Note: the PDK is modified. The flow below ran on ASAP7 with modified .lib files, in which the cells' delays, pin capacitances and power were randomly rescaled. The results are therefore not those of the original ASAP7. The other PDK files (.lef, .gds, wire RC) are unchanged.

File: config.mk
export PLATFORM = asap7
export DESIGN_NAME = mem_access_unit_flat
export DESIGN_NICKNAME = d
export VERILOG_FILES = /design/src/rtl/mem_access_unit_if.sv /design/src/rtl/mem_access_unit.sv /design/src/flat_wrapper.sv
export SDC_FILE = /design/constraint.sdc
export NUM_CORES = 1
export LEC_CHECK = 0
export ABC_AREA = 1
export ABC_CLOCK_PERIOD_IN_PS = 960
export BUFFER_PORTS_ARGS = -buffer_cell BUFx4_ASAP7_75t_R
export CAP_MARGIN = 20
export CORE_MARGIN = 1.5
export CORE_UTILIZATION = 40
export CORNER = WC
export DETAILED_ROUTE_END_ITERATION = 10
export GPL_TIMING_DRIVEN = 0
export PLACE_DENSITY = 0.72
export SKIP_LAST_GASP = 1
export SYNTH_ARGS = -nofsm -noshare
export SYNTH_HDL_FRONTEND = slang
export SYNTH_SLANG_ARGS = --single-unit
export WC_NLDM_LIB_FILES = /design/modified/asap7sc7p5t_AO_RVT_SS_nldm_211120.lib /design/modified/asap7sc7p5t_INVBUF_RVT_SS_nldm_220122.lib /design/modified/asap7sc7p5t_OA_RVT_SS_nldm_211120.lib /design/modified/asap7sc7p5t_SIMPLE_RVT_SS_nldm_211120.lib /design/modified/asap7sc7p5t_SEQ_RVT_SS_nldm_220123.lib
File: constraint.sdc
# times in ps, capacitances in fF
create_clock -name clk -period 960 [get_ports clk]
set_input_delay 48 -clock clk [delete_from_list [all_inputs] [get_ports clk]]
set_output_delay 48 -clock clk [all_outputs]
set_load 2 [all_outputs]
File: src/rtl/mem_access_unit_if.sv
`default_nettype none
// ============================================================================
//  Module   : mem_access_unit_if
//  Purpose  : Bundles the request/response handshake and the data_ram256x8
//             port of the MEM-stage access unit.
//  Modports : slave  - the mem_access_unit itself (takes requests, drives
//                      responses and the RAM controls, reads RAM DataOut)
//             master - the pipeline side plus the RAM model (drives
//                      requests and RAM DataOut)
//  Signals  : req_valid/req_ready/req_rw/req_size/req_signed/req_addr/
//             req_wdata, rsp_valid/rsp_err/rsp_rdata,
//             ram_enable/ram_rw/ram_addr/ram_din/ram_size/ram_dout
//  Revision : 1.0  initial release
// ============================================================================
interface mem_access_unit_if;
    logic        req_valid;
    logic        req_ready;
    logic        req_rw;
    logic [1:0]  req_size;
    logic        req_signed;
    logic [31:0] req_addr;
    logic [31:0] req_wdata;

    logic        rsp_valid;
    logic        rsp_err;
    logic [31:0] rsp_rdata;

    logic        ram_enable;
    logic        ram_rw;
    logic [31:0] ram_addr;
    logic [31:0] ram_din;
    logic [1:0]  ram_size;
    logic [31:0] ram_dout;

    modport master (
        output req_valid, req_rw, req_size, req_signed, req_addr, req_wdata,
        input  req_ready,
        input  rsp_valid, rsp_err, rsp_rdata,
        input  ram_enable, ram_rw, ram_addr, ram_din, ram_size,
        output ram_dout
    );

    modport slave (
        input  req_valid, req_rw, req_size, req_signed, req_addr, req_wdata,
        output req_ready,
        output rsp_valid, rsp_err, rsp_rdata,
        output ram_enable, ram_rw, ram_addr, ram_din, ram_size,
        input  ram_dout
    );
endinterface
`default_nettype wire

File: src/rtl/mem_access_unit.sv
`default_nettype none
// ============================================================================
//  Module   : mem_access_unit
//  Purpose  : MEM-stage initiator for data_ram256x8. Takes one load/store at
//             a time, sequences Enable/ReadWrite/Address/Size onto the RAM,
//             returns (optionally sign-) extended load data with a one-cycle
//             completion pulse. Misaligned, out-of-range and illegal-size
//             requests are rejected without any RAM access.
//  Ports    : clk      - clock, rising edge
//             reset_n  - asynchronous reset, active-low
//             bus      - mem_access_unit_if.slave (request, response, RAM)
//  Params   : ACCESS_CYCLES - cycles ram_enable stays high (1..15)
//             ADDR_LIMIT    - first illegal byte address
//  Macro    : SIGN_EXT_EN   - when defined, loads with req_signed=1 of byte/
//                             halfword size are sign-extended; otherwise all
//                             loads are zero-extended and req_signed ignored.
//  Revision : 1.0  initial release
// ============================================================================
module mem_access_unit #(
    parameter int ACCESS_CYCLES = 1,
    parameter int ADDR_LIMIT    = 256
) (
    input  logic             clk,
    input  logic             reset_n,
    mem_access_unit_if.slave bus
);

    localparam logic [2:0]  c_IDLE     = 3'd0;
    localparam logic [2:0]  c_SETUP    = 3'd1;
    localparam logic [2:0]  c_ACCESS   = 3'd2;
    localparam logic [2:0]  c_DONE     = 3'd3;
    localparam logic [2:0]  c_ERR      = 3'd4;
    localparam logic [3:0]  c_CNT_INIT = 4'(ACCESS_CYCLES - 1);
    localparam logic [32:0] c_LIMIT    = 33'(ADDR_LIMIT);

    logic [2:0]  r_state;
    logic [3:0]  r_cnt;
    logic        r_ram_enable;
    logic        r_ram_rw;
    logic [31:0] r_ram_addr;
    logic [31:0] r_ram_din;
    logic [1:0]  r_ram_size;
    logic        r_rsp_valid;
    logic        r_rsp_err;
    logic [31:0] r_rsp_rdata;
`ifdef SIGN_EXT_EN
    logic        r_signed;
`endif

    logic [32:0] w_nbytes;
    logic [32:0] w_end;
    logic        w_bad;
    logic [31:0] w_load;

    // Request legality. The end address is formed in 33 bits so a request
    // near 0xFFFFFFFF cannot wrap around and look in-range.
    always_comb begin
        w_nbytes = 33'd0;
        case (bus.req_size)
            2'b00:   w_nbytes = 33'd1;
            2'b01:   w_nbytes = 33'd2;
            2'b10:   w_nbytes = 33'd4;
            default: w_nbytes = 33'd0;
        endcase
        w_end = {1'b0, bus.req_addr} + w_nbytes;
        w_bad = (bus.req_size == 2'b11)
             || ((bus.req_size == 2'b01) && bus.req_addr[0])
             || ((bus.req_size == 2'b10) && (bus.req_addr[1:0] != 2'b00))
             || (w_end > c_LIMIT);
    end

    // Load extension. r_ram_size still holds the access size while the
    // final ACCESS cycle samples ram_dout.
    always_comb begin
        w_load = bus.ram_dout;
        case (r_ram_size)
            2'b00: begin
                w_load = {24'd0, bus.ram_dout[7:0]};
`ifdef SIGN_EXT_EN
                if (r_signed) w_load[31:8] = {24{bus.ram_dout[7]}};
`endif
            end
            2'b01: begin
                w_load = {16'd0, bus.ram_dout[15:0]};
`ifdef SIGN_EXT_EN
                if (r_signed) w_load[31:16] = {16{bus.ram_dout[15]}};
`endif
            end
            default: w_load = bus.ram_dout;
        endcase
    end

    always_ff @(posedge clk or negedge reset_n) begin
        if (!reset_n) begin
            r_state      <= c_IDLE;
            r_cnt        <= 4'd0;
            r_ram_enable <= 1'b0;
            r_ram_rw     <= 1'b0;
            r_ram_addr   <= 32'd0;
            r_ram_din    <= 32'd0;
            r_ram_size   <= 2'b00;
            r_rsp_valid  <= 1'b0;
            r_rsp_err    <= 1'b0;
            r_rsp_rdata  <= 32'd0;
`ifdef SIGN_EXT_EN
            r_signed     <= 1'b0;
`endif
        end else begin
            case (r_state)
                c_IDLE: begin
                    if (bus.req_valid) begin
                        if (w_bad) begin
                            // RAM controls stay at their cleared IDLE values.
                            r_state     <= c_ERR;
                            r_rsp_valid <= 1'b1;
                            r_rsp_err   <= 1'b1;
                        end else begin
                            // Controls settle one cycle before Enable rises.
                            r_state    <= c_SETUP;
                            r_ram_rw   <= bus.req_rw;
                            r_ram_addr <= bus.req_addr;
                            r_ram_din  <= bus.req_wdata;
                            r_ram_size <= bus.req_size;
`ifdef SIGN_EXT_EN
                            r_signed   <= bus.req_signed;
`endif
                        end
                    end
                end
                c_SETUP: begin
                    r_state      <= c_ACCESS;
                    r_ram_enable <= 1'b1;
                    r_cnt        <= c_CNT_INIT;
                end
                c_ACCESS: begin
                    if (r_cnt == 4'd0) begin
                        r_state      <= c_DONE;
                        r_ram_enable <= 1'b0;
                        r_rsp_valid  <= 1'b1;
                        r_rsp_rdata  <= r_ram_rw ? 32'd0 : w_load;
                    end else begin
                        r_cnt <= r_cnt - 4'd1;
                    end
                end
                c_DONE, c_ERR: begin
                    r_state     <= c_IDLE;
                    r_rsp_valid <= 1'b0;
                    r_rsp_err   <= 1'b0;
                    r_rsp_rdata <= 32'd0;
                    r_ram_rw    <= 1'b0;
                    r_ram_addr  <= 32'd0;
                    r_ram_din   <= 32'd0;
                    r_ram_size  <= 2'b00;
                end
                default: r_state <= c_IDLE;
            endcase
        end
    end

    // Gating with reset_n keeps req_ready low while reset is held, so a
    // request is only taken on an edge where reset is already released.
    assign bus.req_ready  = (r_state == c_IDLE) && reset_n;
    assign bus.rsp_valid  = r_rsp_valid;
    assign bus.rsp_err    = r_rsp_err;
    assign bus.rsp_rdata  = r_rsp_rdata;
    assign bus.ram_enable = r_ram_enable;
    assign bus.ram_rw     = r_ram_rw;
    assign bus.ram_addr   = r_ram_addr;
    assign bus.ram_din    = r_ram_din;
    assign bus.ram_size   = r_ram_size;

endmodule
`default_nettype wire

File: src/flat_wrapper.sv
// flat-port wrapper written by rule: the top's interface ports become plain ports
module mem_access_unit_flat 
#(
    parameter int ACCESS_CYCLES = 1,
    parameter int ADDR_LIMIT    = 256
)
  (clk, reset_n, bus_req_valid, bus_req_rw, bus_req_size, bus_req_signed, bus_req_addr, bus_req_wdata, bus_req_ready, bus_rsp_valid, bus_rsp_err, bus_rsp_rdata, bus_ram_enable, bus_ram_rw, bus_ram_addr, bus_ram_din, bus_ram_size, bus_ram_dout);
  mem_access_unit_if bus_i ();
  input  logic clk;
  input  logic reset_n;
  input wire logic [$bits(bus_i.req_valid)-1:0] bus_req_valid;
  input wire logic [$bits(bus_i.req_rw)-1:0] bus_req_rw;
  input wire logic [$bits(bus_i.req_size)-1:0] bus_req_size;
  input wire logic [$bits(bus_i.req_signed)-1:0] bus_req_signed;
  input wire logic [$bits(bus_i.req_addr)-1:0] bus_req_addr;
  input wire logic [$bits(bus_i.req_wdata)-1:0] bus_req_wdata;
  output wire logic [$bits(bus_i.req_ready)-1:0] bus_req_ready;
  output wire logic [$bits(bus_i.rsp_valid)-1:0] bus_rsp_valid;
  output wire logic [$bits(bus_i.rsp_err)-1:0] bus_rsp_err;
  output wire logic [$bits(bus_i.rsp_rdata)-1:0] bus_rsp_rdata;
  output wire logic [$bits(bus_i.ram_enable)-1:0] bus_ram_enable;
  output wire logic [$bits(bus_i.ram_rw)-1:0] bus_ram_rw;
  output wire logic [$bits(bus_i.ram_addr)-1:0] bus_ram_addr;
  output wire logic [$bits(bus_i.ram_din)-1:0] bus_ram_din;
  output wire logic [$bits(bus_i.ram_size)-1:0] bus_ram_size;
  input wire logic [$bits(bus_i.ram_dout)-1:0] bus_ram_dout;
  assign bus_i.req_valid = bus_req_valid;
  assign bus_i.req_rw = bus_req_rw;
  assign bus_i.req_size = bus_req_size;
  assign bus_i.req_signed = bus_req_signed;
  assign bus_i.req_addr = bus_req_addr;
  assign bus_i.req_wdata = bus_req_wdata;
  assign bus_req_ready = bus_i.req_ready;
  assign bus_rsp_valid = bus_i.rsp_valid;
  assign bus_rsp_err = bus_i.rsp_err;
  assign bus_rsp_rdata = bus_i.rsp_rdata;
  assign bus_ram_enable = bus_i.ram_enable;
  assign bus_ram_rw = bus_i.ram_rw;
  assign bus_ram_addr = bus_i.ram_addr;
  assign bus_ram_din = bus_i.ram_din;
  assign bus_ram_size = bus_i.ram_size;
  assign bus_i.ram_dout = bus_ram_dout;
  mem_access_unit #(.ACCESS_CYCLES(ACCESS_CYCLES), .ADDR_LIMIT(ADDR_LIMIT)) u_core (.clk(clk), .reset_n(reset_n), .bus(bus_i));
endmodule
File: asap7_excerpts/config.mk
# Some lines of asap7/config.mk
# The design's config.mk overrides what is set with ?=.
export DONT_USE_CELLS          = *x1p*_ASAP7* *xp*_ASAP7*
export DONT_USE_CELLS          += SDF* ICG*
export PLACE_DENSITY ?= 0.60
export MIN_ROUTING_LAYER       ?= M2
export MIN_CLK_ROUTING_LAYER   ?= M4
export MAX_ROUTING_LAYER       ?= M7
File: asap7_excerpts/tech.lef
# Some lines of asap7/lef/asap7_tech_1x_201209.lef
LAYER M2
  TYPE ROUTING ;
  DIRECTION HORIZONTAL ;
  WIDTH 0.018 ;
  PITCH 0.045 0.036 ;
END M2
LAYER M3
  TYPE ROUTING ;
  DIRECTION VERTICAL ;
  PITCH 0.036 ;
  WIDTH 0.018 ;
END M3
LAYER M4
  TYPE ROUTING ;
  DIRECTION HORIZONTAL ;
  PITCH 0.048 ;
  WIDTH 0.024 ;
END M4
LAYER M5
  TYPE ROUTING ;
  DIRECTION VERTICAL ;
  PITCH 0.048 ;
  WIDTH 0.024 ;
END M5
LAYER M6
  TYPE ROUTING ;
  DIRECTION HORIZONTAL ;
  PITCH 0.064 ;
  WIDTH 0.032 ;
END M6
LAYER M7
  TYPE ROUTING ;
  DIRECTION VERTICAL ;
  PITCH 0.064 ;
  WIDTH 0.032 ;
  TYPE ROUTING ;
  DIRECTION VERTICAL ;
END M7
# Some lines of asap7/lef/asap7sc7p5t_28_R_1x_220121a.lef
SITE asap7sc7p5t
  CLASS CORE ;
  SIZE 0.054 BY 0.270 ;
END asap7sc7p5t
File: asap7_excerpts/setRC.tcl
# Some lines of asap7/setRC.tcl
# kohm/um and fF/um, for estimates until the routed wires are extracted.
set_layer_rc -layer M2 -resistance 4.62311E-02 -capacitance 1.84542E-01
set_layer_rc -layer M3 -resistance 3.63251E-02 -capacitance 1.53955E-01
set_layer_rc -layer M4 -resistance 2.03083E-02 -capacitance 1.89434E-01
set_layer_rc -layer M5 -resistance 1.93005E-02 -capacitance 1.71593E-01
set_layer_rc -layer M6 -resistance 1.18619E-02 -capacitance 1.76146E-01
set_layer_rc -layer M7 -resistance 1.25311E-02 -capacitance 1.47030E-01
set_wire_rc -signal -resistance 3.23151E-02 -capacitance 1.73323E-01
set_wire_rc -clock -resistance 5.13971E-02 -capacitance 1.44549E-01
File: asap7_excerpts/modified/cells.lib
/* Modified .lib (not the original ASAP7 values) */
/* Excerpt of the modified library that the flow read. It holds, for a selection of cell families,
   the type with the most total area after synthesis (run 1). It also covers part of the worst setup
   path after layout (run 1). Some of that path's arcs have their delay table, with only the index
   points near the path's slews and loads. Further tables are examples, with their first few index
   points only. Units and nominal conditions, the same in each file, are given once. Other cells,
   attributes and tables are omitted. */
/* /design/modified/asap7sc7p5t_AO_RVT_SS_nldm_211120.lib (modified) */
library (asap7sc7p5t_AO_RVT_SS_nldm_211120) {
  delay_model : table_lookup;
  capacitive_load_unit (1,ff);
  leakage_power_unit : "1pW";
  time_unit : "1ps";
  voltage_unit : "1V";
  input_threshold_pct_fall : 50;
  input_threshold_pct_rise : 50;
  nom_voltage : 0.63;
  output_threshold_pct_fall : 50;
  output_threshold_pct_rise : 50;
  slew_lower_threshold_pct_fall : 10;
  slew_lower_threshold_pct_rise : 10;
  slew_upper_threshold_pct_fall : 90;
  slew_upper_threshold_pct_rise : 90;
  lu_table_template (delay_template_7x7_x1) {
    variable_1 : input_net_transition;
    variable_2 : total_output_net_capacitance;
  }
  cell (AO32x1_ASAP7_75t_R) {
    area : 0.11664;
    leakage_power () {
      value : 1121.86;
    }
    pin (Y) {
      direction : output;
      function : "(A1 * A2 * A3) + (B1 * B2)";
      max_capacitance : 46.08;
      timing () {
        related_pin : "A1";
        timing_sense : positive_unate;
        timing_type : combinational;
        cell_rise (delay_template_7x7_x1) {
          index_1 ("5, 10, 20");
          index_2 ("0.72, 1.44, 2.88");
          values ( \
            "58.3637, 68.9711, 87.5124", \
            "60.8189, 71.4537, 89.9318", \
            "66.3394, 76.9525, 95.4583" \
          );
        }
      }
    }
    pin (A1) {
      direction : input;
      capacitance : 0.480987;
      rise_capacitance : 0.478029;
      fall_capacitance : 0.480987;
    }
    pin (A2) {
      direction : input;
      capacitance : 0.39434;
      rise_capacitance : 0.39434;
      fall_capacitance : 0.391577;
    }
    pin (A3) {
      direction : input;
      capacitance : 0.444089;
      rise_capacitance : 0.444089;
      fall_capacitance : 0.440154;
    }
    pin (B1) {
      direction : input;
      capacitance : 0.427854;
      rise_capacitance : 0.427854;
      fall_capacitance : 0.427612;
    }
    pin (B2) {
      direction : input;
      capacitance : 0.384287;
      rise_capacitance : 0.384287;
      fall_capacitance : 0.379971;
    }
  }
}
/* /design/modified/asap7sc7p5t_INVBUF_RVT_SS_nldm_220122.lib (modified) */
library (asap7sc7p5t_INVBUF_RVT_SS_nldm_211120) {
  lu_table_template (delay_template_7x7_x1) {
    variable_1 : input_net_transition;
    variable_2 : total_output_net_capacitance;
  }
  cell (BUFx2_ASAP7_75t_R) {
    area : 0.0729;
    leakage_power () {
      value : 1338.99;
    }
    pin (Y) {
      direction : output;
      function : "A";
      max_capacitance : 92.16;
      timing () {
        related_pin : "A";
        timing_sense : positive_unate;
        timing_type : combinational;
        cell_fall (delay_template_7x7_x1) {
          index_1 ("5, 10, 20");
          index_2 ("1.44, 2.88");
          values ( \
            "32.9513, 38.4814", \
            "34.9172, 40.4295", \
            "39.2205, 44.7523" \
          );
        }
      }
    }
    pin (A) {
      direction : input;
      capacitance : 0.501435;
      rise_capacitance : 0.501435;
      fall_capacitance : 0.501311;
    }
  }
  cell (INVx1_ASAP7_75t_R) {
    area : 0.04374;
    leakage_power () {
      value : 431.366;
    }
    pin (Y) {
      direction : output;
      function : "!A";
      max_capacitance : 46.08;
    }
    pin (A) {
      direction : input;
      capacitance : 0.694519;
      rise_capacitance : 0.694519;
      fall_capacitance : 0.693734;
    }
  }
  cell (INVx3_ASAP7_75t_R) {
    area : 0.0729;
    pin (Y) {
      direction : output;
      function : "!A";
      max_capacitance : 92.16;
      timing () {
        related_pin : "A";
        timing_sense : negative_unate;
        timing_type : combinational;
        cell_rise (delay_template_7x7_x1) {
          index_1 ("80, 160");
          index_2 ("2.88, 5.76, 11.52, 23.04");
          values ( \
            "46.6637, 64.8502, 91.1837, 131.77", \
            "61.5861, 86.7616, 123.675, 177.382" \
          );
        }
      }
    }
    pin (A) {
      direction : input;
      capacitance : 1.9706;
      rise_capacitance : 1.9706;
      fall_capacitance : 1.96776;
    }
  }
}
/* /design/modified/asap7sc7p5t_OA_RVT_SS_nldm_211120.lib (modified) */
library (asap7sc7p5t_OA_RVT_SS_nldm_211120) {
  lu_table_template (delay_template_7x7_x1) {
    variable_1 : input_net_transition;
    variable_2 : total_output_net_capacitance;
  }
  power_lut_template (power_template_7x7_x1) {
    variable_1 : input_transition_time;
    variable_2 : total_output_net_capacitance;
  }
  cell (OAI21x1_ASAP7_75t_R) {
    area : 0.11664;
    leakage_power () {
      value : 1240.99;
    }
    pin (Y) {
      direction : output;
      function : "(!A1 * !A2) + (!B)";
      max_capacitance : 46.08;
      timing () {
        related_pin : "A1";
        timing_sense : negative_unate;
        timing_type : combinational;
        cell_fall (delay_template_7x7_x1) {
          index_1 ("40, 80, 160");
          index_2 ("2.88, 5.76");
          values ( \
            "31.4712, 45.3218", \
            "39.9918, 55.8567", \
            "52.3851, 72.526" \
          );
        }
      }
      internal_power () {
        related_pin : "B";
        when : "(!A1 * A2)";
        rise_power (power_template_7x7_x1) {
          index_1 ("5, 10");
          index_2 ("0.72, 1.44, 2.88");
          values ( \
            "0.270726, 0.274113, 0.277085", \
            "0.265913, 0.269293, 0.274086" \
          );
        }
      }
    }
    pin (A1) {
      direction : input;
      capacitance : 1.22361;
      rise_capacitance : 1.22361;
      fall_capacitance : 1.21199;
    }
    pin (A2) {
      direction : input;
      capacitance : 1.0405;
      rise_capacitance : 1.0405;
      fall_capacitance : 1.03827;
    }
    pin (B) {
      direction : input;
      capacitance : 1.3894;
      rise_capacitance : 1.3883;
      fall_capacitance : 1.3894;
    }
  }
}
/* /design/modified/asap7sc7p5t_SIMPLE_RVT_SS_nldm_211120.lib (modified) */
library (asap7sc7p5t_SIMPLE_RVT_SS_nldm_211120) {
  lu_table_template (delay_template_7x7_x1) {
    variable_1 : input_net_transition;
    variable_2 : total_output_net_capacitance;
  }
  power_lut_template (power_template_7x7_x1) {
    variable_1 : input_transition_time;
    variable_2 : total_output_net_capacitance;
  }
  cell (AND2x2_ASAP7_75t_R) {
    area : 0.08748;
    leakage_power () {
      value : 1174.4;
    }
    pin (Y) {
      direction : output;
      function : "(A * B)";
      max_capacitance : 92.16;
    }
    pin (A) {
      direction : input;
      capacitance : 0.416171;
      rise_capacitance : 0.416171;
      fall_capacitance : 0.406553;
    }
    pin (B) {
      direction : input;
      capacitance : 0.456061;
      rise_capacitance : 0.455596;
      fall_capacitance : 0.456061;
    }
  }
  cell (AND3x1_ASAP7_75t_R) {
    area : 0.08748;
    pin (Y) {
      direction : output;
      function : "(A * B * C)";
      max_capacitance : 46.08;
      timing () {
        related_pin : "A";
        timing_sense : positive_unate;
        timing_type : combinational;
        cell_fall (delay_template_7x7_x1) {
          index_1 ("20, 40");
          index_2 ("1.44, 2.88");
          values ( \
            "42.2784, 52.6995", \
            "50.9754, 61.387" \
          );
        }
      }
    }
    pin (A) {
      direction : input;
      capacitance : 0.510261;
      rise_capacitance : 0.508753;
      fall_capacitance : 0.510261;
    }
    pin (B) {
      direction : input;
      capacitance : 0.475354;
      rise_capacitance : 0.475354;
      fall_capacitance : 0.466845;
    }
    pin (C) {
      direction : input;
      capacitance : 0.474619;
      rise_capacitance : 0.474619;
      fall_capacitance : 0.464466;
    }
  }
  cell (NAND2x1_ASAP7_75t_R) {
    area : 0.08748;
    leakage_power () {
      value : 805.721;
    }
    pin (Y) {
      direction : output;
      function : "(!A) + (!B)";
      max_capacitance : 46.08;
      timing () {
        related_pin : "A";
        timing_sense : negative_unate;
        timing_type : combinational;
        cell_rise (delay_template_7x7_x1) {
          index_1 ("20, 40");
          index_2 ("2.88, 5.76");
          values ( \
            "60.4308, 92.9857", \
            "73.7055, 105.617" \
          );
        }
      }
      internal_power () {
        related_pin : "B";
        rise_power (power_template_7x7_x1) {
          index_1 ("5, 10");
          index_2 ("0.72, 1.44, 2.88");
          values ( \
            "0.239993, 0.247499, 0.25296", \
            "0.230136, 0.239535, 0.246045" \
          );
        }
      }
    }
    pin (A) {
      direction : input;
      capacitance : 0.943397;
      rise_capacitance : 0.943397;
      fall_capacitance : 0.910268;
    }
    pin (B) {
      direction : input;
      capacitance : 0.942933;
      rise_capacitance : 0.942839;
      fall_capacitance : 0.942933;
    }
  }
  cell (NOR2x1_ASAP7_75t_R) {
    area : 0.08748;
    leakage_power () {
      value : 1095.55;
    }
    pin (Y) {
      direction : output;
      function : "(!A * !B)";
      max_capacitance : 46.08;
    }
    pin (A) {
      direction : input;
      capacitance : 0.855587;
      rise_capacitance : 0.830914;
      fall_capacitance : 0.855587;
    }
    pin (B) {
      direction : input;
      capacitance : 0.869645;
      rise_capacitance : 0.869645;
      fall_capacitance : 0.868077;
    }
  }
  cell (NOR2x2_ASAP7_75t_R) {
    area : 0.1458;
    pin (Y) {
      direction : output;
      function : "(!A * !B)";
      max_capacitance : 92.16;
      timing () {
        related_pin : "A";
        timing_sense : negative_unate;
        timing_type : combinational;
        cell_fall (delay_template_7x7_x1) {
          index_1 ("40, 80, 160");
          index_2 ("1.44, 2.88, 5.76");
          values ( \
            "37.8088, 45.4294, 57.7435", \
            "52.0727, 62.2922, 78.9914", \
            "72.3825, 86.2485, 109.95" \
          );
        }
      }
    }
    pin (A) {
      direction : input;
      capacitance : 1.64722;
      rise_capacitance : 1.60027;
      fall_capacitance : 1.64722;
    }
    pin (B) {
      direction : input;
      capacitance : 1.75377;
      rise_capacitance : 1.75377;
      fall_capacitance : 1.75148;
    }
  }
  cell (TIEHIx1_ASAP7_75t_R) {
    area : 0.04374;
    leakage_power () {
      value : 1.03824;
    }
    pin (H) {
      direction : output;
      function : "1";
    }
  }
  cell (XNOR2x2_ASAP7_75t_R) {
    area : 0.16038;
    leakage_power () {
      value : 1869.58;
    }
    pin (Y) {
      direction : output;
      function : "(A * B) + (!A * !B)";
      max_capacitance : 92.16;
      timing () {
        related_pin : "A";
        timing_sense : positive_unate;
        timing_type : combinational;
        when : "B";
        cell_rise (delay_template_7x7_x1) {
          index_1 ("5, 10");
          index_2 ("1.44, 2.88");
          values ( \
            "51.2392, 60.6954", \
            "53.3656, 62.8252" \
          );
        }
      }
    }
    pin (A) {
      direction : input;
      capacitance : 1.09165;
      rise_capacitance : 1.09067;
      fall_capacitance : 1.09165;
    }
    pin (B) {
      direction : input;
      capacitance : 1.03914;
      rise_capacitance : 1.03914;
      fall_capacitance : 0.936114;
    }
  }
}
/* /design/modified/asap7sc7p5t_SEQ_RVT_SS_nldm_220123.lib (modified) */
library (asap7sc7p5t_SEQ_RVT_SS_nldm_220123) {
  lu_table_template (delay_template_7x7) {
    variable_1 : input_net_transition;
    variable_2 : total_output_net_capacitance;
  }
  power_lut_template (passive_power_template_7x1) {
    variable_1 : input_transition_time;
  }
  cell (DFFASRHQNx1_ASAP7_75t_R) {
    area : 0.37908;
    leakage_power () {
      value : 1962.15;
    }
    pin (QN) {
      direction : output;
      function : "IQN";
      max_capacitance : 46.08;
      timing () {
        related_pin : "CLK";
        timing_sense : non_unate;
        timing_type : rising_edge;
        cell_rise (delay_template_7x7) {
          index_1 ("5, 10, 20");
          index_2 ("0.72, 1.44");
          values ( \
            "87.4769, 96.9086", \
            "89.6136, 99.0624", \
            "93.9268, 103.385" \
          );
        }
      }
    }
    pin (CLK) {
      direction : input;
      capacitance : 0.377564;
      rise_capacitance : 0.377564;
      fall_capacitance : 0.377055;
      internal_power () {
        when : "(!D * !RESETN * !SETN * !QN)";
        rise_power (passive_power_template_7x1) {
          index_1 ("5, 10, 20");
          values ( \
            "0.241986, 0.240193, 0.237355" \
          );
        }
      }
    }
    pin (D) {
      direction : input;
      capacitance : 0.459196;
      rise_capacitance : 0.459196;
      fall_capacitance : 0.453873;
    }
    pin (RESETN) {
      direction : input;
      capacitance : 0.612502;
      rise_capacitance : 0.612502;
      fall_capacitance : 0.609927;
    }
    pin (SETN) {
      direction : input;
      capacitance : 0.892977;
      rise_capacitance : 0.892977;
      fall_capacitance : 0.892533;
    }
    ff (IQN,IQNN) {
      clear : "!SETN";
      clocked_on : "CLK";
      next_state : "!D";
      preset : "!RESETN";
    }
  }
}
The following results are with the modified .lib, not the original.
; ---- Word-level counts from Yosys, hierarchy flattened
; Cells that the tools add are included.
[totals]
word_cells = 79
regBits = 109
out_inout_bits = 103
[op_classes]
addsub = 2
mux = 30
magnitude_cmp = 1
n_eq_ne = 13
n_reduce_logical = 23
[op_table]
columns = op, n
row1 = 32-bit one-hot mux with 2 select lines, 4
row2 = 32-bit 2-to-1 mux, 6
row3 = 32-bit by 3-bit adder with 33-bit output, 1
row4 = "33-bit by 9-bit greater-than comparator with 1-bit output, second input constant", 1
row5 = 3-bit one-hot mux with 3 select lines, 2
row6 = 3-bit 2-to-1 mux, 3
row7 = 4-bit one-hot mux with 2 select lines, 1
row8 = 2-bit AND reduction, 4
row9 = 2-bit nonzero test, 4
row10 = "3-bit by 2-bit equality test with 1-bit output, second input constant", 2
row11 = 1-bit 2-to-1 mux, 6
row12 = "2-bit != test, second input constant", 3
row13 = 1-bit one-hot mux with 2 select lines, 3
row14 = 3-bit AND reduction, 2
row15 = "2-bit by 1-bit equality test with 1-bit output, second input constant", 2
row16 = "2-bit equality test, second input constant", 2
row17 = 2-bit zero test, 2
row18 = 4-bit zero test, 1
row19 = 2-bit 2-to-1 mux, 2
row20 = 4-bit 2-to-1 mux, 1
row21 = "2-bit by 1-bit != test with 1-bit output, second input constant", 2
row22 = 2-bit one-hot mux with 2 select lines, 1
row23 = 4-bit AND reduction, 1
row24 = "4-bit by 1-bit subtractor with 4-bit output, second input constant", 1
row25 = 8 further kinds, 12

; ---- Logic depth before layout (Yosys ltp)
; Gate-level depths: netlist (run 1).
[depth]
depth_word = 8
depth_mapped = 18

; ---- Worst setup path before layout (run 1)
; No wires, ideal clock.
[synth_path]
path_type = input to register
start = input bus_req_size[1]
end = register u_core.r_ram_addr[3], in the netlist u_core.bus.ram_addr[3]
required_time_ps = 912.4
arrival_ps = 929.6
stages = 18
path_slack_ps = -17.1
path_buffers = 2
path_cell_list = BUFx4f INVx3 NAND2x1 NOR2x1 OAI21x1 INVx2 NAND2x1 NOR3x1 NOR2x1 NOR2x1 OAI21x1 NOR2x1 OAI21x1 OAI21x1 INVx3 BUFx2 OAI21x1 OAI21x1
[synth_between]
elab_chain_cells = 7
elab_cells_between_ends = 14
classes_between = add/sub (1) / order compare (1) / eq/ne (4) / mux (1) / reduce/logical (7)
[synth_lines]
columns = item, line
row1 = "start, declared", flat_wrapper.sv:13  ; input wire logic [$bits(bus_i.req_size)-1:0] bus_req_size;
row2 = "2-bit equality test, or another cell as far along", "mem_access_unit.sv:59, mem_access_unit.sv:68"
row3 = 3-bit one-hot mux with 3 select lines or 1-bit logical AND (tied branches), "mem_access_unit.sv:59, mem_access_unit.sv:67"
row4 = 32-bit by 3-bit adder with 33-bit output or 1-bit logical OR (tied branches), "mem_access_unit.sv:65, mem_access_unit.sv:67"
row5 = 33-bit by 9-bit greater-than comparator with 1-bit output or 1-bit logical OR (tied branches), "mem_access_unit.sv:69, mem_access_unit.sv:68"
row6 = 1-bit logical OR *, mem_access_unit.sv:69  ; || (w_end > c_LIMIT);
row7 = 2-bit != test (no source line) *, n/a
row8 = 3-bit AND reduction (no source line) *, n/a
row9 = "end signal, assigned", mem_access_unit.sv:121  ; r_ram_addr <= bus.req_addr;
row10 = "end, declared", mem_access_unit.sv:40  ; logic [31:0] r_ram_addr;
; Mark *: on every way between the ends. The rest lies on a longest branch, timed or not.
; A chain may end at the register's enable or synchronous reset.

; ---- Worst setup path after layout (run 1)
[layout_path]
start = input bus_req_addr[5]
end = register u_core.r_ram_din[24], in the netlist u_core.bus.ram_din[24]
[layout_between]
elab_chain_cells = 5
[layout_lines]
columns = item, line
row1 = "start, declared", flat_wrapper.sv:15  ; input wire logic [$bits(bus_i.req_addr)-1:0] bus_req_addr;
row2 = 32-bit by 3-bit adder with 33-bit output, mem_access_unit.sv:65  ; w_end = {1'b0, bus.req_addr} + w_nbytes;
row3 = 33-bit by 9-bit greater-than comparator with 1-bit output, mem_access_unit.sv:69
row4 = 1-bit logical OR, mem_access_unit.sv:69
row5 = 2-bit != test (no source line), n/a
row6 = 3-bit AND reduction (no source line), n/a
row7 = "end signal, assigned", mem_access_unit.sv:122  ; r_ram_din <= bus.req_wdata;
row8 = "end, declared", mem_access_unit.sv:41  ; logic [31:0] r_ram_din;
; Every way passes these cells.

; ---- Use of the excerpt's cells after synthesis (run 1)
[synth_cells_by_type]
columns = lib_cell, n, total_area_um2
row1 = DFFASRHQNx1, 109, 41.320
row2 = OAI21x1, 108, 12.597
row3 = NAND2x1, 72, 6.299
row4 = INVx1, 127, 5.555
row5 = AND2x2, 55, 4.811
row6 = BUFx2, 62, 4.520
row7 = NOR2x1, 45, 3.937
row8 = AO32x1, 32, 3.732
row9 = AND3x1, 37, 3.237
row10 = XNOR2x2, 5, 0.802
row11 = NOR2x2, 2, 0.292
row12 = INVx3, 2, 0.146
row13 = TIEHIx1, 1, 0.044
row14 = types not in the excerpt (15), 57, 6.576
row15 = all cells, 714, 93.866

; ---- Worst setup path after layout (run 1), arc by arc
; Extracted parasitics: loads include the wires, and delays are computed at the effective capacitance, not at the whole load.
[layout_path_start]
path_type = input to register
input_arrival_ps = 48.0
[layout_arcs]
columns = lib_cell, pins, edges, wire_delay_in_ps, input_transition_ps, fanout, load_cap_fF, cell_delay_ps, t_out_ps
row1 = BUFx2, A->Y, fall->fall, 0.0, 0.2, 1, 0.55, 27.6, 75.7
row2 = BUFx4, A->Y, fall->fall, 0.0, 12.6, 4, 4.15, 52.9, 128.6
row3 = NAND2x1, A->Y, fall->rise, 0.6, 28.9, 2, 3.34, 71.4, 200.6
row4 = NOR2x2, A->Y, rise->fall, 0.2, 104.5, 4, 3.88, 76.1, 276.9
row5 = NAND2x1, B->Y, fall->rise, 0.3, 76.9, 1, 1.65, 70.7, 347.8
row6 = NOR2x2, A->Y, rise->fall, 0.1, 80.8, 3, 2.72, 61.3, 409.3
row7 = AND2x2, B->Y, fall->fall, 0.1, 77.0, 4, 3.50, 82.7, 492.2
row8 = AND3x1, A->Y, fall->fall, 0.4, 39.6, 2, 1.68, 52.5, 545.0
row9 = AND2x2, B->Y, fall->fall, 0.2, 33.3, 1, 1.13, 53.6, 598.9
row10 = OAI21x1, A2->Y, fall->rise, 0.1, 19.9, 1, 0.92, 21.6, 620.5
row11 = NOR2x1, B->Y, rise->fall, 0.1, 33.4, 1, 1.93, 42.2, 662.8
row12 = NAND2x2, A->Y, fall->rise, 0.2, 49.5, 3, 3.78, 66.9, 730.0
row13 = OAI21x1, A1->Y, rise->fall, 0.3, 80.3, 3, 5.32, 53.2, 783.5
row14 = INVx3, A->Y, fall->rise, 0.7, 81.5, 7, 6.79, 69.6, 853.8
row15 = BUFx3, A->Y, rise->rise, 0.2, 86.5, 10, 12.21, 81.2, 935.2
row16 = OAI21x1, A2->Y, rise->fall, 3.9, 81.8, 1, 1.83, 34.4, 973.5
row17 = OAI21x1, B->Y, fall->rise, 0.3, 44.9, 1, 0.64, 18.7, 992.4
[layout_capture]
arrival_ps = 992.5
required_time_ps = 1041.0
path_slack_ps = 48.6

The following results are with the modified .lib, not the original.
==> results.txt, run 1 <==
The proportion of layout cells with a drive suffix above 1 is 38.3%. The transition time of the tightest slew-check pin is approximately 190 ps. The leakage power total came out at between 900 and 1000 nW. The number of synthesis warnings came out at 1. The portion of the clock cycle consumed by the worst path in the final layout is approximately 95%. The type of the worst min-delay path is in2reg. about 210 I/O pins were placed. The total negative setup slack came out at 0 ps.

The register clock-pin slew on the reported worst setup and hold paths is between 50 and 60 ps. The largest net degree at the start of global routing came out at 45. Measured along the x axis, the die boundary spans 18.3 um.

The most numerous cell type found on the critical path is OAI21x1. The total via count after detailed routing came out at between 7000 and 8000. The tool flagged a number of max-cap violations equal to 0. The core box area came out at between 200 and 250 um^2. For this run, the post-layout net count is 1180. The register share of total power came out at a little over a quarter. The number of antenna diodes in the final layout is 0. The first-pass GRT wire length came out at roughly 3500 um. Counting I/O delays and the setup requirement, the final critical path takes 911 ps. On the worst path, the slowest cell contributes a delay of approximately 83 ps. The clock tree synthesis step divided the H-tree into 3 levels. After detailed routing, the total wire length is between 2000 and 2500 um. The number of different library cells used by synthesis comes to 28. The number of buffer and inverter stages on the critical path is 4.

The number of clock sinks is 109. The arrival time of the worst setup path came out at between 900 and 1000 ps. The worst slew margin relative to its limit is 40.6%. The total power is about 0.45 mW. The synthesized instance count is ~710. The M2 wire length is about 860 um. Across the routed clock network, the largest skew measured is around 9.4 ps. The worst hold margin came out at between 3 and 4 ps.

The synthesized netlist devotes 1.03% of its cell area to XOR and XNOR gates. The number of buffers added by the clock tree synthesis step is 9. The floorplan row count came out at 56. In this run the cell area of the synthesized design comes to approximately 94 um^2. In the routed design, unresolved DRC markers number 0. The area overhead of the layout relative to synthesis came out at 37.2%. The fmax came out at about 1100 MHz.

The critical path goes through BUFx2 > BUFx4 > NAND2x1 > NOR2x2 > NAND2x1 > NOR2x2 > AND2x2 > AND3x1 > AND2x2 > OAI21x1 > NOR2x1 > NAND2x2 > OAI21x1 > INVx3 > BUFx3 > OAI21x1 > OAI21x1. STA classifies the critical path startpoint as a primary input. The run finished with clean final reports. The number of vias per cell came out at a little over 6. The maximum ir drop on the vdd rail came out at 1.90 mV. Summing the areas of all compound-gate instances in the mapped netlist gives a little over a fifth of the synthesized area. The final weighted congestion of routability-driven global placement came out at approximately 0.54.

The initial standard-cell utilization of the core came out at 40.6%. The master cell of the clock root buffer is BUFx4. After Yosys synthesis, and, or, nand and nor cells account for 21.6% of the synthesized area. The largest driver fanout on the critical path is 10. The final max-slew violation count is 0. The proportion of power drawn by the clock network came out at between 10% and 20%. The average routed wire per standard cell came out at about 1.9 um. The power density over cell area came out at 3460 nW/um^2. The remaining antenna violation count is 0. The total of flip-flops plus latches after synthesis came out at between 100 and 150.

The path length in cells of the critical path is 17. Wire segments on M4 add up to ~250 um in the final route. The largest individual stage delay along the critical path comes from the cell AND2x2. The number of DRC markers after the initial detailed-route iteration is between 150 and 200.

The hold-critical path depth came out at 3. The net switching power is 0.173 mW. For this run, the share of the core covered by cells in the final layout is between 50% and 60%. Detailed routing placed a total of 1020 um of wire on M3. The design internal power came out at between 0.2 and 0.3 mW. The CTS tree is built. The overall die height came out at around 18 um.

Each instance of the synthesized netlist takes up on average around 0.13 um^2. The clock latency at the later pin of the worst-skew pair is 120 ps. STA classifies the critical path endpoint as a flop. Per report_power, the combinational group accounts for 54.1% of the total. For this run, the total global-route usage over all layers was measured as approximately 8.0%. The count of final setup violators is 0.

The via count of the first global-routing pass is 6859. For the worst setup path, the data required time is around 1000 ps. The longest clock path from root to sink contains 2 buffers.

The number of port buffers came out at approximately 200. Sequential elements use 44.0% of the synthesized area. The half-perimeter wire length after placement is roughly 1800 um.

The global-route congestion overflow total is 0. The worst setup path category is in2reg. The largest family of logic cells by synthesized area is compound AO/OA/AOI/OAI gates. The overall die area is about 340 um^2. Of the total synthesized cell area, the portion taken by full adders, half adders and majority gates is 0%. The proportion of total power due to net switching is 38.8%. The number of cells on the worst reg-to-reg path is 8. The kind of cell with the highest combined delay along the critical path is simple AND/OR/NAND/NOR gates. The first-pass detailed-route iteration total is 2. The total count of hold-check failures in the final report came out at 0.
==> through the flow <==
step           worst slack [ps]  area [um^2]  cells
2_1_floorplan             -2.40         98.8    822
3_3_place_gp               -112          122   1132
3_5_place_dp               -114          123   1134
4_1_cts                    17.8          129   1192
5_1_grt                 -0.0960          129   1194
6_report                   48.6          129   1194
==> Yosys cell counts (all sizes together) <==
cell type / n / area, um^2
AND2: 55 / 4.81
AND3: 37 / 3.24
AND4: 7 / 0.714
AO21: 9 / 0.787
AO32: 32 / 3.73
AOI21: 11 / 1.28
BUF: 67 / 5.16
DFFASRHQN: 109 / 41.3
INV: 131 / 5.82
NAND2: 73 / 6.44
NAND3: 1 / 0.160
NOR2: 47 / 4.23
NOR3: 4 / 0.642
OA21: 12 / 1.22
OA211: 1 / 0.117
OA31: 2 / 0.437
OAI21: 108 / 12.6
OAI22: 1 / 0.146
TIEHI: 1 / 0.0437
XNOR2: 5 / 0.802
XOR2: 1 / 0.160
==> cell type report <==
| class | count | area [um^2] |
|---|---|---|
| Multi-Input combinational cell | 406 | 41.8 |
| Buffer | 67 | 5.23 |
| Tap cell | 112 | 3.27 |
| Clock buffer | 12 | 2.00 |
| Tie cell | 109 | 4.77 |
| Fill cell | 1266 | 102 |
| Clock inverter | 4 | 0.554 |
| Sequential cell | 109 | 41.3 |
| Inverter | 131 | 5.82 |
| Timing Repair Buffer | 244 | 24.1 |
==> power by group through the flow <==
stage                     clock network (mW)  logic (mW)  registers, mW
after floorplan                            0       0.160          0.120
after global placement                     0       0.237          0.121
after detailed placement                   0       0.240          0.121
after CTS                             0.0872       0.243          0.118
after global routing                  0.0901       0.253          0.119
final                                 0.0864       0.241          0.118
==> kinds of logic after synthesis <==
| kind of cell | after synthesis |
|---|---|
| simple gates | 224 |
| buf+inv | 198 |
| flops | 109 |
| compound gates | 176 |
| other cells | 1 |
| xor+xnor | 6 |
==> layer usage <==
layer	up-vias	part of all wire, %	track usage (%)
M2	3915	39	18.9
M4	103	11	2.79
M1	2863	-	-
M5	0	4.5	2.50
M3	475	46	15.0
M6	0	0	0
M7	-	0	0
==> flip-flops by register name (all words and copies together), names as in the netlist <==
register and count:
u_core.bus.ram_addr 32, u_core.bus.rsp_rdata 32, u_core.bus.ram_enable 1, u_core.r_state 3
u_core.bus.ram_size 2, u_core.bus.rsp_err 1, u_core.bus.ram_din 32, u_core.r_cnt 4
u_core.bus.ram_rw 1, u_core.bus.rsp_valid 1
==> final timing paths <==
check	to	from	slack [ps]
min in group asynchronous	u_core.bus.rsp_rdata[10]$_DFFE_PN0P_	reset_n	4
worst max register to register	u_core.bus.ram_addr[6]$_DFFE_PN0P_	u_core.r_state[1]$_DFFE_PN0P_	99
max in group asynchronous	u_core.bus.ram_enable$_DFFE_PN0P_	reset_n	867
worst min register to register	u_core.r_cnt[3]$_DFFE_PN0P_	u_core.r_cnt[3]$_DFFE_PN0P_	122
worst min-delay path	u_core.bus.ram_addr[6]$_DFFE_PN0P_	bus_req_addr[6]	3
worst max-delay path	u_core.bus.ram_din[24]$_DFFE_PN0P_	bus_req_addr[5]	49
==> repair_timing <==
item / in CTS / in global routing
hold buffers: 42 / 1
gates resized for setup: 0 / 2
hold endpoints to repair: 148 / 1
setup buffers: 0 / 1
endpoints found under the setup margin: 0 / 64
==> worst reg2reg max path: cells and delay by family, from the launching register on <==
kind            cells  stage delay, ps
compound gates      4             290
buf+inv             3             319
flops               1             144
simple gates        1              74
==> cells in the final DEF (no fill, tap or decap), drive strengths merged <==
cell / n
OA31: 2
CKINVDC: 1
XNOR2: 5
DFFASRHQN: 109
OA211: 1
INV: 134
BUF: 323
AND2: 55
AO32: 32
XOR2: 1
NOR2: 47
OA21: 12
AND4: 7
NAND2: 73
AND3: 37
NOR3: 4
AOI21: 11
AO21: 9
OAI22: 1
TIEHI: 109
NAND3: 1
OAI21: 108
Note: power is estimated with default switching activity, not from simulation.
==> run 2, diff against run 1 <==
Settings changed: CORE_ASPECT_RATIO from default to 0.5.
The following results are with the modified .lib, not the original.
==> results.txt, run 2 (synthesized netlist as in run 1, its figures left out) <==
The flow ran to the end, and the final reports show no timing, DRC or antenna violations. The overall die height came out at 13.8 um (-24%). The count of final setup violators was 0 (unchanged). The number of vias per cell was 6.39 (+3.7%).

Among the stages of the critical path, the cell type that occurs most often is OAI21x1. The total power is 0.431 mW (-3.1%). The number of buffers added by the clock tree synthesis step is 9 (unchanged). The I/O pin count came out at 206 (unchanged). The number of clock sinks came out at 109 (unchanged). The number of filler cells placed in the layout came out at 1245 (-1.7%). The number of nets in the layout is 1139 (-3.5%).

The number of cells on the worst reg-to-reg path came out at 8 (unchanged). Relative to the synthesized area, the layout overhead comes to 32.7%. The maximum ir drop on the vdd rail is 1.50 mV (-21%).

The cell with the largest stage delay on the worst path is AND3x1. The worst-case clock buffer depth is 2 (unchanged). The total detailed-routing wirelength was 2230 um (-0.27%). The post-placement worst setup slack came out at -128 ps (-14.4 ps). The final max-slew violation count is 0 (unchanged).

The routed wire length on M3 came out at 1130 um (+10%). The type of the worst min-delay path is in2async. The max-cap violation count is 0 (unchanged). The overall die area came to 341 um^2 (+1.7%). The destination of the critical timing path is u_core.bus.ram_din[8]$_DFFE_PN0P_. The M2 wire length came out at 762 um (-11%). The path length in cells of the critical path is 17 (unchanged). The transition time of the tightest slew-check pin came out at 177 ps (-12.9 ps). The register-to-register path setup slack is 84 ps (-15 ps). The total count of hold-check failures in the final report came out at 0 (unchanged). The portion of the clock cycle consumed by the worst path in the final layout came out at 95.1% (+0.13 points). The clock latency at the later pin of the worst-skew pair came out at 96 ps (-24 ps). TritonCTS built the clock tree. The register clock-pin slew on the reported worst setup and hold paths is 33 ps (-22 ps). The final setup slack of the worst path came out at 47.3 ps (-1.29 ps). In this design, the largest share of critical-path delay is due to simple AND/OR/NAND/NOR gates.

The die width came out at 24.7 um (+35%). The overall global routing resource usage came to 7.99% (+0.028 points). The floorplan row count was 39 (-30%). The total via count after detailed routing came out at 7148 (-2.8%). The largest driver fanout on the critical path came out at 10 (unchanged). The number of port buffers is 198 (unchanged). The average routed wire per standard cell came out at 1.99 um (+6.4%). The final setup skew is 5.41 ps (-3.98 ps). Leaving out fill and tap cells, the most frequent cell in the layout is BUFx4.

The number of DRC markers after the initial detailed-route iteration came out at 91 (-47%). The startpoint of the lowest-slack register-to-register path is u_core.r_state[1]$_DFFE_PN0P_. The via count of the first global-routing pass is 6931 (+1.0%). The remaining design rule violation count came out at 0 (unchanged). The first-pass GRT wire length came out at 3560 um (+1.4%).

The final core area utilization came out at 54.8% (-0.98 points). The core box area came out at 227 um^2 (-1.6%). The remaining antenna violation count came out at 0 (unchanged). The first-pass detailed-route iteration total came out at 3 (+1). In this run the worst setup path begins at bus_req_size[0]. The worst slew margin relative to its limit is 44.6% (+4.0 points). The cell sitting at the root of the clock tree is a BUFx8.

Walking the worst path, the cells encountered are BUFx2 > INVx2 > AND3x1 > OAI21x1 > BUFx6f > NOR2x2 > AND2x2 > AND3x1 > AND2x2 > OAI21x1 > NOR2x1 > NAND2x2 > OAI21x1 > NAND2x2 > BUFx3 > BUFx6f > OAI21x1. The global-route congestion overflow total was 0 (unchanged). The kind of launch point of the worst setup path is a primary input. The initial standard-cell utilization of the core came out at 41.3% (+0.65 points). The maximum level of the CTS H-tree came out at 3 (unchanged). The leakage power total came out at 969 nW (-2.9%).

The routed length on M4 is 153 um (-39%). The required time at the endpoint of the critical path is 1016 ps (-25 ps). The final weighted congestion of routability-driven global placement is 0.553 (+2.7%). The number of buffer and inverter stages on the critical path came out at 5 (+1). The fmax is 1100 MHz (-0.14%).

The arrival time of the worst setup path was 969 ps (-23 ps). Leaving out fill and tap cells, the most frequent cells in the layout are 197 x BUFx4, 125 x INVx1, 109 x DFFASRHQNx1, 109 x TIEHIx1, 108 x OAI21x1. The biggest cell delay along the critical path is 97 ps (+15 ps). The antenna diode count is 0 (unchanged).

Setup repair after global routing left no endpoint under its margin. The minimum clock period is 913 ps (+1.29 ps). The proportion of layout cells with a drive suffix above 1 is 36.0% (-2.2 points). The half-perimeter wire length after placement was 1860 um (+2.0%).

STA classifies the critical path endpoint as a flop. The endpoint identified for the worst register-to-register timing path is u_core.bus.ram_din[14]$_DFFE_PN0P_. The worst setup path category is in2reg. The largest net degree at the start of global routing came out at 41 (-8.9%). The power density over cell area came to 3460 nW/um^2 (+0.16%).
[run 2: what timing repair did]
| item | CTS | global route |
|---|---|---|
| pin swaps | 1 | 0 |
| setup buffers | 1 | 0 |
| cloned | 0 | 0 |
| hold buffers | 2 | 0 |
| endpoints found under the setup margin | 57 | 49 |
| hold endpoints to repair | 40 | 0 |
[run 2: per-stage QoR]
stage          TNS [ps]  area, um^2  cells  hold WS, ps
2_1_floorplan     -71.1        98.8    822         15.2
3_3_place_gp      -7226         121   1098          119
3_5_place_dp      -7695         122   1100         79.8
4_1_cts               0         124   1119         10.9
5_1_grt               0         125   1119         9.90
6_report              0         125   1119         11.0
[run 2: final cells by class]
class,instances,area (um^2),share of cell area (%)
buffer,67,5.23,4.20
clock buffer,10,1.65,1.32
clock inverter,6,0.467,0.375
inverter,131,5.85,4.69
multi-input combinational,406,41.8,33.5
sequential,109,41.3,33.2
tap,78,2.27,1.83
tie,109,4.77,3.83
timing repair buffer,203,21.2,17.0
[run 2: power breakdown]
part           leakage (nW)  internal, mW  switching (mW)
combinational           840         0.105           0.131
clock                  26.1        0.0418          0.0338
sequential              104         0.112         0.00609
[run 2: tightest hold or removal path, cell delays in order]
cell     delay (ps)
BUFx2            23
BUFx5            41
BUFx16f          44
[run 2: how the worst min path moves through the flow]
| stage | start | to | slack [ps] | cells past startpoint |
|---|---|---|---|---|
| 3_5_place_dp | reset_n | u_core.bus.rsp_valid$_DFFE_PN0P_ | 80 | 1 |
| 2_1_floorplan | reset_n | u_core.bus.ram_addr[0]$_DFFE_PN0P_ | 15 | 0 |
| 3_3_place_gp | u_core.r_cnt[3]$_DFFE_PN0P_ | u_core.r_cnt[3]$_DFFE_PN0P_ | 119 | 1 |
| 6_report | reset_n | u_core.bus.ram_din[28]$_DFFE_PN0P_ | 11 | 3 |
| 4_1_cts | reset_n | u_core.bus.ram_din[28]$_DFFE_PN0P_ | 11 | 3 |
| 5_1_grt | reset_n | u_core.bus.ram_din[28]$_DFFE_PN0P_ | 10 | 3 |
[run 2: layer usage]
| layer | vias up | global-route usage (%) | share of wire [%] |
|---|---|---|---|
| M1 | 2781 | - | - |
| M3 | 393 | 17.0 | 51 |
| M2 | 3795 | 16.1 | 34 |
| M7 | - | 0 | 0 |
| M5 | 0 | 3.97 | 8.3 |
| M4 | 179 | 1.98 | 6.9 |
| M6 | 0 | 0 | 0 |
==> run 3, diff against run 2 <==
Settings changed: CORE_UTILIZATION 40 to 35, PLACE_DENSITY 0.72 to 0.66.
The following results are with the modified .lib, not the original.
==> results.txt, run 3 (synthesized netlist as in run 1, its figures left out) <==
The post-placement worst setup slack is -127 ps (+1.09 ps). The worst slew margin relative to its limit came out at 26.1% (-19 points). The required time at the endpoint of the critical path is 1017 ps (about the same).

The largest driver fanout on the critical path is 10 (unchanged). The proportion of layout cells with a drive suffix above 1 came out at 35.9% (-0.13 points). The number of cells on the worst reg-to-reg path is 8 (unchanged). The half-perimeter wire length after placement came out at 1910 um (+2.7%). The transition time of the tightest slew-check pin came out at 236 ps (+59.2 ps). The overall die area was 381 um^2 (+12%). The fmax came out at 1090 MHz (-0.30%).

The floorplan row count came out at 42 (+7.7%). The leakage power total is 995 nW (+2.6%). The first-pass detailed-route iteration total is 4 (+1). The number of vias per cell is 6.37 (-0.36%). STA classifies the critical path startpoint as a primary input. The CTS tree is built. The count of final setup violators came out at 0 (unchanged).

The min-delay analysis places its worst path in the category in2async. The minimum clock period was 915 ps (+2.71 ps). The clock latency at the later pin of the worst-skew pair came out at 97 ps (about the same).

The first-pass GRT wire length is 3620 um (+1.8%). The number of filler cells placed in the layout is 1390 (+12%). The I/O pin count came out at 206 (unchanged).

The average routed wire per standard cell is 2.07 um (+3.7%). The overall die height is 14.6 um (+5.4%). The setup path with the least slack is of type in2reg.

The startpoint of the lowest-slack register-to-register path is u_core.r_state[1]$_DFFE_PN0P_. The register clock-pin slew on the reported worst setup and hold paths is 34 ps (about the same). The capture instance of the worst register-to-register path is u_core.bus.ram_din[4]$_DFFE_PN0P_. The remaining design rule violation count came out at 0 (unchanged). The final core area utilization came to 48.2% (-6.6 points). Clock tree synthesis selected as its root buffer the cell BUFx8. The remaining antenna violation count was 0 (unchanged). The power density over cell area is 3820 nW/um^2 (+10%).

The total power came out at 0.481 mW (+12%). The library cell used most frequently in the layout, excluding fill and tap cells, is BUFx4. The antenna diode count is 0 (unchanged).

The final weighted congestion of routability-driven global placement came out at 0.546 (-1.4%). The maximum level of the CTS H-tree came out at 3 (unchanged). The number of nets in the layout came to 1140 (+0.088%). The core box area came to 262 um^2 (+15%). In the layout the commonest cells are 197 x BUFx4, 127 x INVx1, 109 x DFFASRHQNx1, 109 x TIEHIx1, 108 x OAI21x1. The die width came out at 26.2 um (+6.1%).

The register-to-register path setup slack came to 63 ps (-21 ps). The number of DRC markers after the initial detailed-route iteration is 136 (+49%). The portion of the clock cycle consumed by the worst path in the final layout was 95.4% (+0.28 points). The max-cap violation count came to 0 (unchanged).

The final setup skew came out at 6.65 ps (+1.23 ps). The global-route congestion overflow total is 0 (unchanged). The via count of the first global-routing pass came out at 7008 (+1.1%). The maximum ir drop on the vdd rail came to 1.67 mV (+12%).

The number of clock sinks came out at 109 (unchanged). The total via count after detailed routing came out at 7167 (+0.27%). The run finished with clean final reports.

The final setup slack of the worst path is 44.6 ps (-2.71 ps). The arrival time of the worst setup path came out at 973 ps (+4 ps). Relative to the synthesized area, the layout overhead comes to 34.5%.

The total detailed-routing wirelength came out at 2330 um (+4.3%). The number of port buffers was 198 (unchanged). The total count of hold-check failures in the final report is 0 (unchanged). The worst-case clock buffer depth was 2 (unchanged). STA classifies the critical path endpoint as a flop. The largest net degree at the start of global routing came out at 45 (+9.8%).

The number of buffers added by the clock tree synthesis step is 9 (unchanged). The initial standard-cell utilization of the core came to 35.8% (-5.5 points). The final max-slew violation count was 0 (unchanged). Setup repair after global routing left no endpoint under its margin.

The overall global routing resource usage was 7.43% (-0.57 points).
==> run 3: report_power, final <==
| group | internal (mW) | switching (mW) |
|---|---|---|
| combinational | 0.105 | 0.132 |
| sequential | 0.112 | 0.00610 |
| clock | 0.0912 | 0.0336 |
==> run 3: metal layers <==
| layer | track usage [%] | up-vias | routed length (um) |
|---|---|---|---|
| M7 | 0 | - | 0 |
| M6 | 0 | 0 | 0 |
| M5 | 3.92 | 2 | 218 |
| M4 | 1.75 | 180 | 146 |
| M3 | 15.9 | 398 | 1180 |
| M2 | 14.7 | 3804 | 784 |
| M1 | - | 2783 | - |
==> run 3: worst max-delay path by stage <==
stage / startpoint / end / depth (start not counted)
after global placement: bus_req_size[1] / u_core.bus.ram_din[28]$_DFFE_PN0P_ / 16
after CTS: bus_req_addr[5] / u_core.bus.ram_addr[18]$_DFFE_PN0P_ / 15
after detailed placement: bus_req_size[1] / u_core.bus.ram_din[26]$_DFFE_PN0P_ / 16
after floorplan: bus_req_size[1] / u_core.bus.ram_din[10]$_DFFE_PN0P_ / 16
after global routing: bus_req_size[0] / u_core.bus.ram_din[23]$_DFFE_PN0P_ / 17
final: bus_req_size[0] / u_core.bus.ram_din[28]$_DFFE_PN0P_ / 17
==> run 3: final cells by class <==
class                      count  area [um^2]  share of cell area [%]
timing repair buffer         204         21.2                    16.8
inverter                     131         5.82                    4.61
buffer                        67         5.23                    4.15
clock buffer                  14         3.50                    2.77
clock inverter                 2        0.131                   0.104
multi-input combinational    406         41.8                    33.1
tap                           84         2.45                    1.94
sequential                   109         41.3                    32.7
tie                          109         4.77                    3.78
==> run 3: what timing repair did <==
action | CTS | global route
gates resized for setup | 1 | 1
setup buffers | 2 | 0
hold buffers | 2 | 0
pin swaps | 1 | 0
endpoints found under the hold margin | 33 | 0
setup endpoints to repair | 64 | 28
==> run 3: worst max-delay path: stages <==
cell     delay, ps
BUFx2           49
INVx2           44
AND3x1          96
OAI21x1         30
BUFx6f          49
NOR2x2          41
AND2x2          71
AND3x1          74
AND2x2          57
OAI21x1         18
NOR2x1          42
NAND2x2         49
OAI21x1         70
NAND2x2         67
BUFx3           72
BUFx6f          55
OAI21x1         26
==> run 3: through the flow <==
stage	std cells	hold WS (ps)	setup TNS (ps)	cell area [um^2]
after global placement	1104	120	-7356	121
after detailed placement	1106	73.7	-7807	122
after global routing	1126	8.13	0	126
after floorplan	822	15.2	-71.1	98.8
after CTS	1126	9.22	0	126
final	1126	8.33	0	126
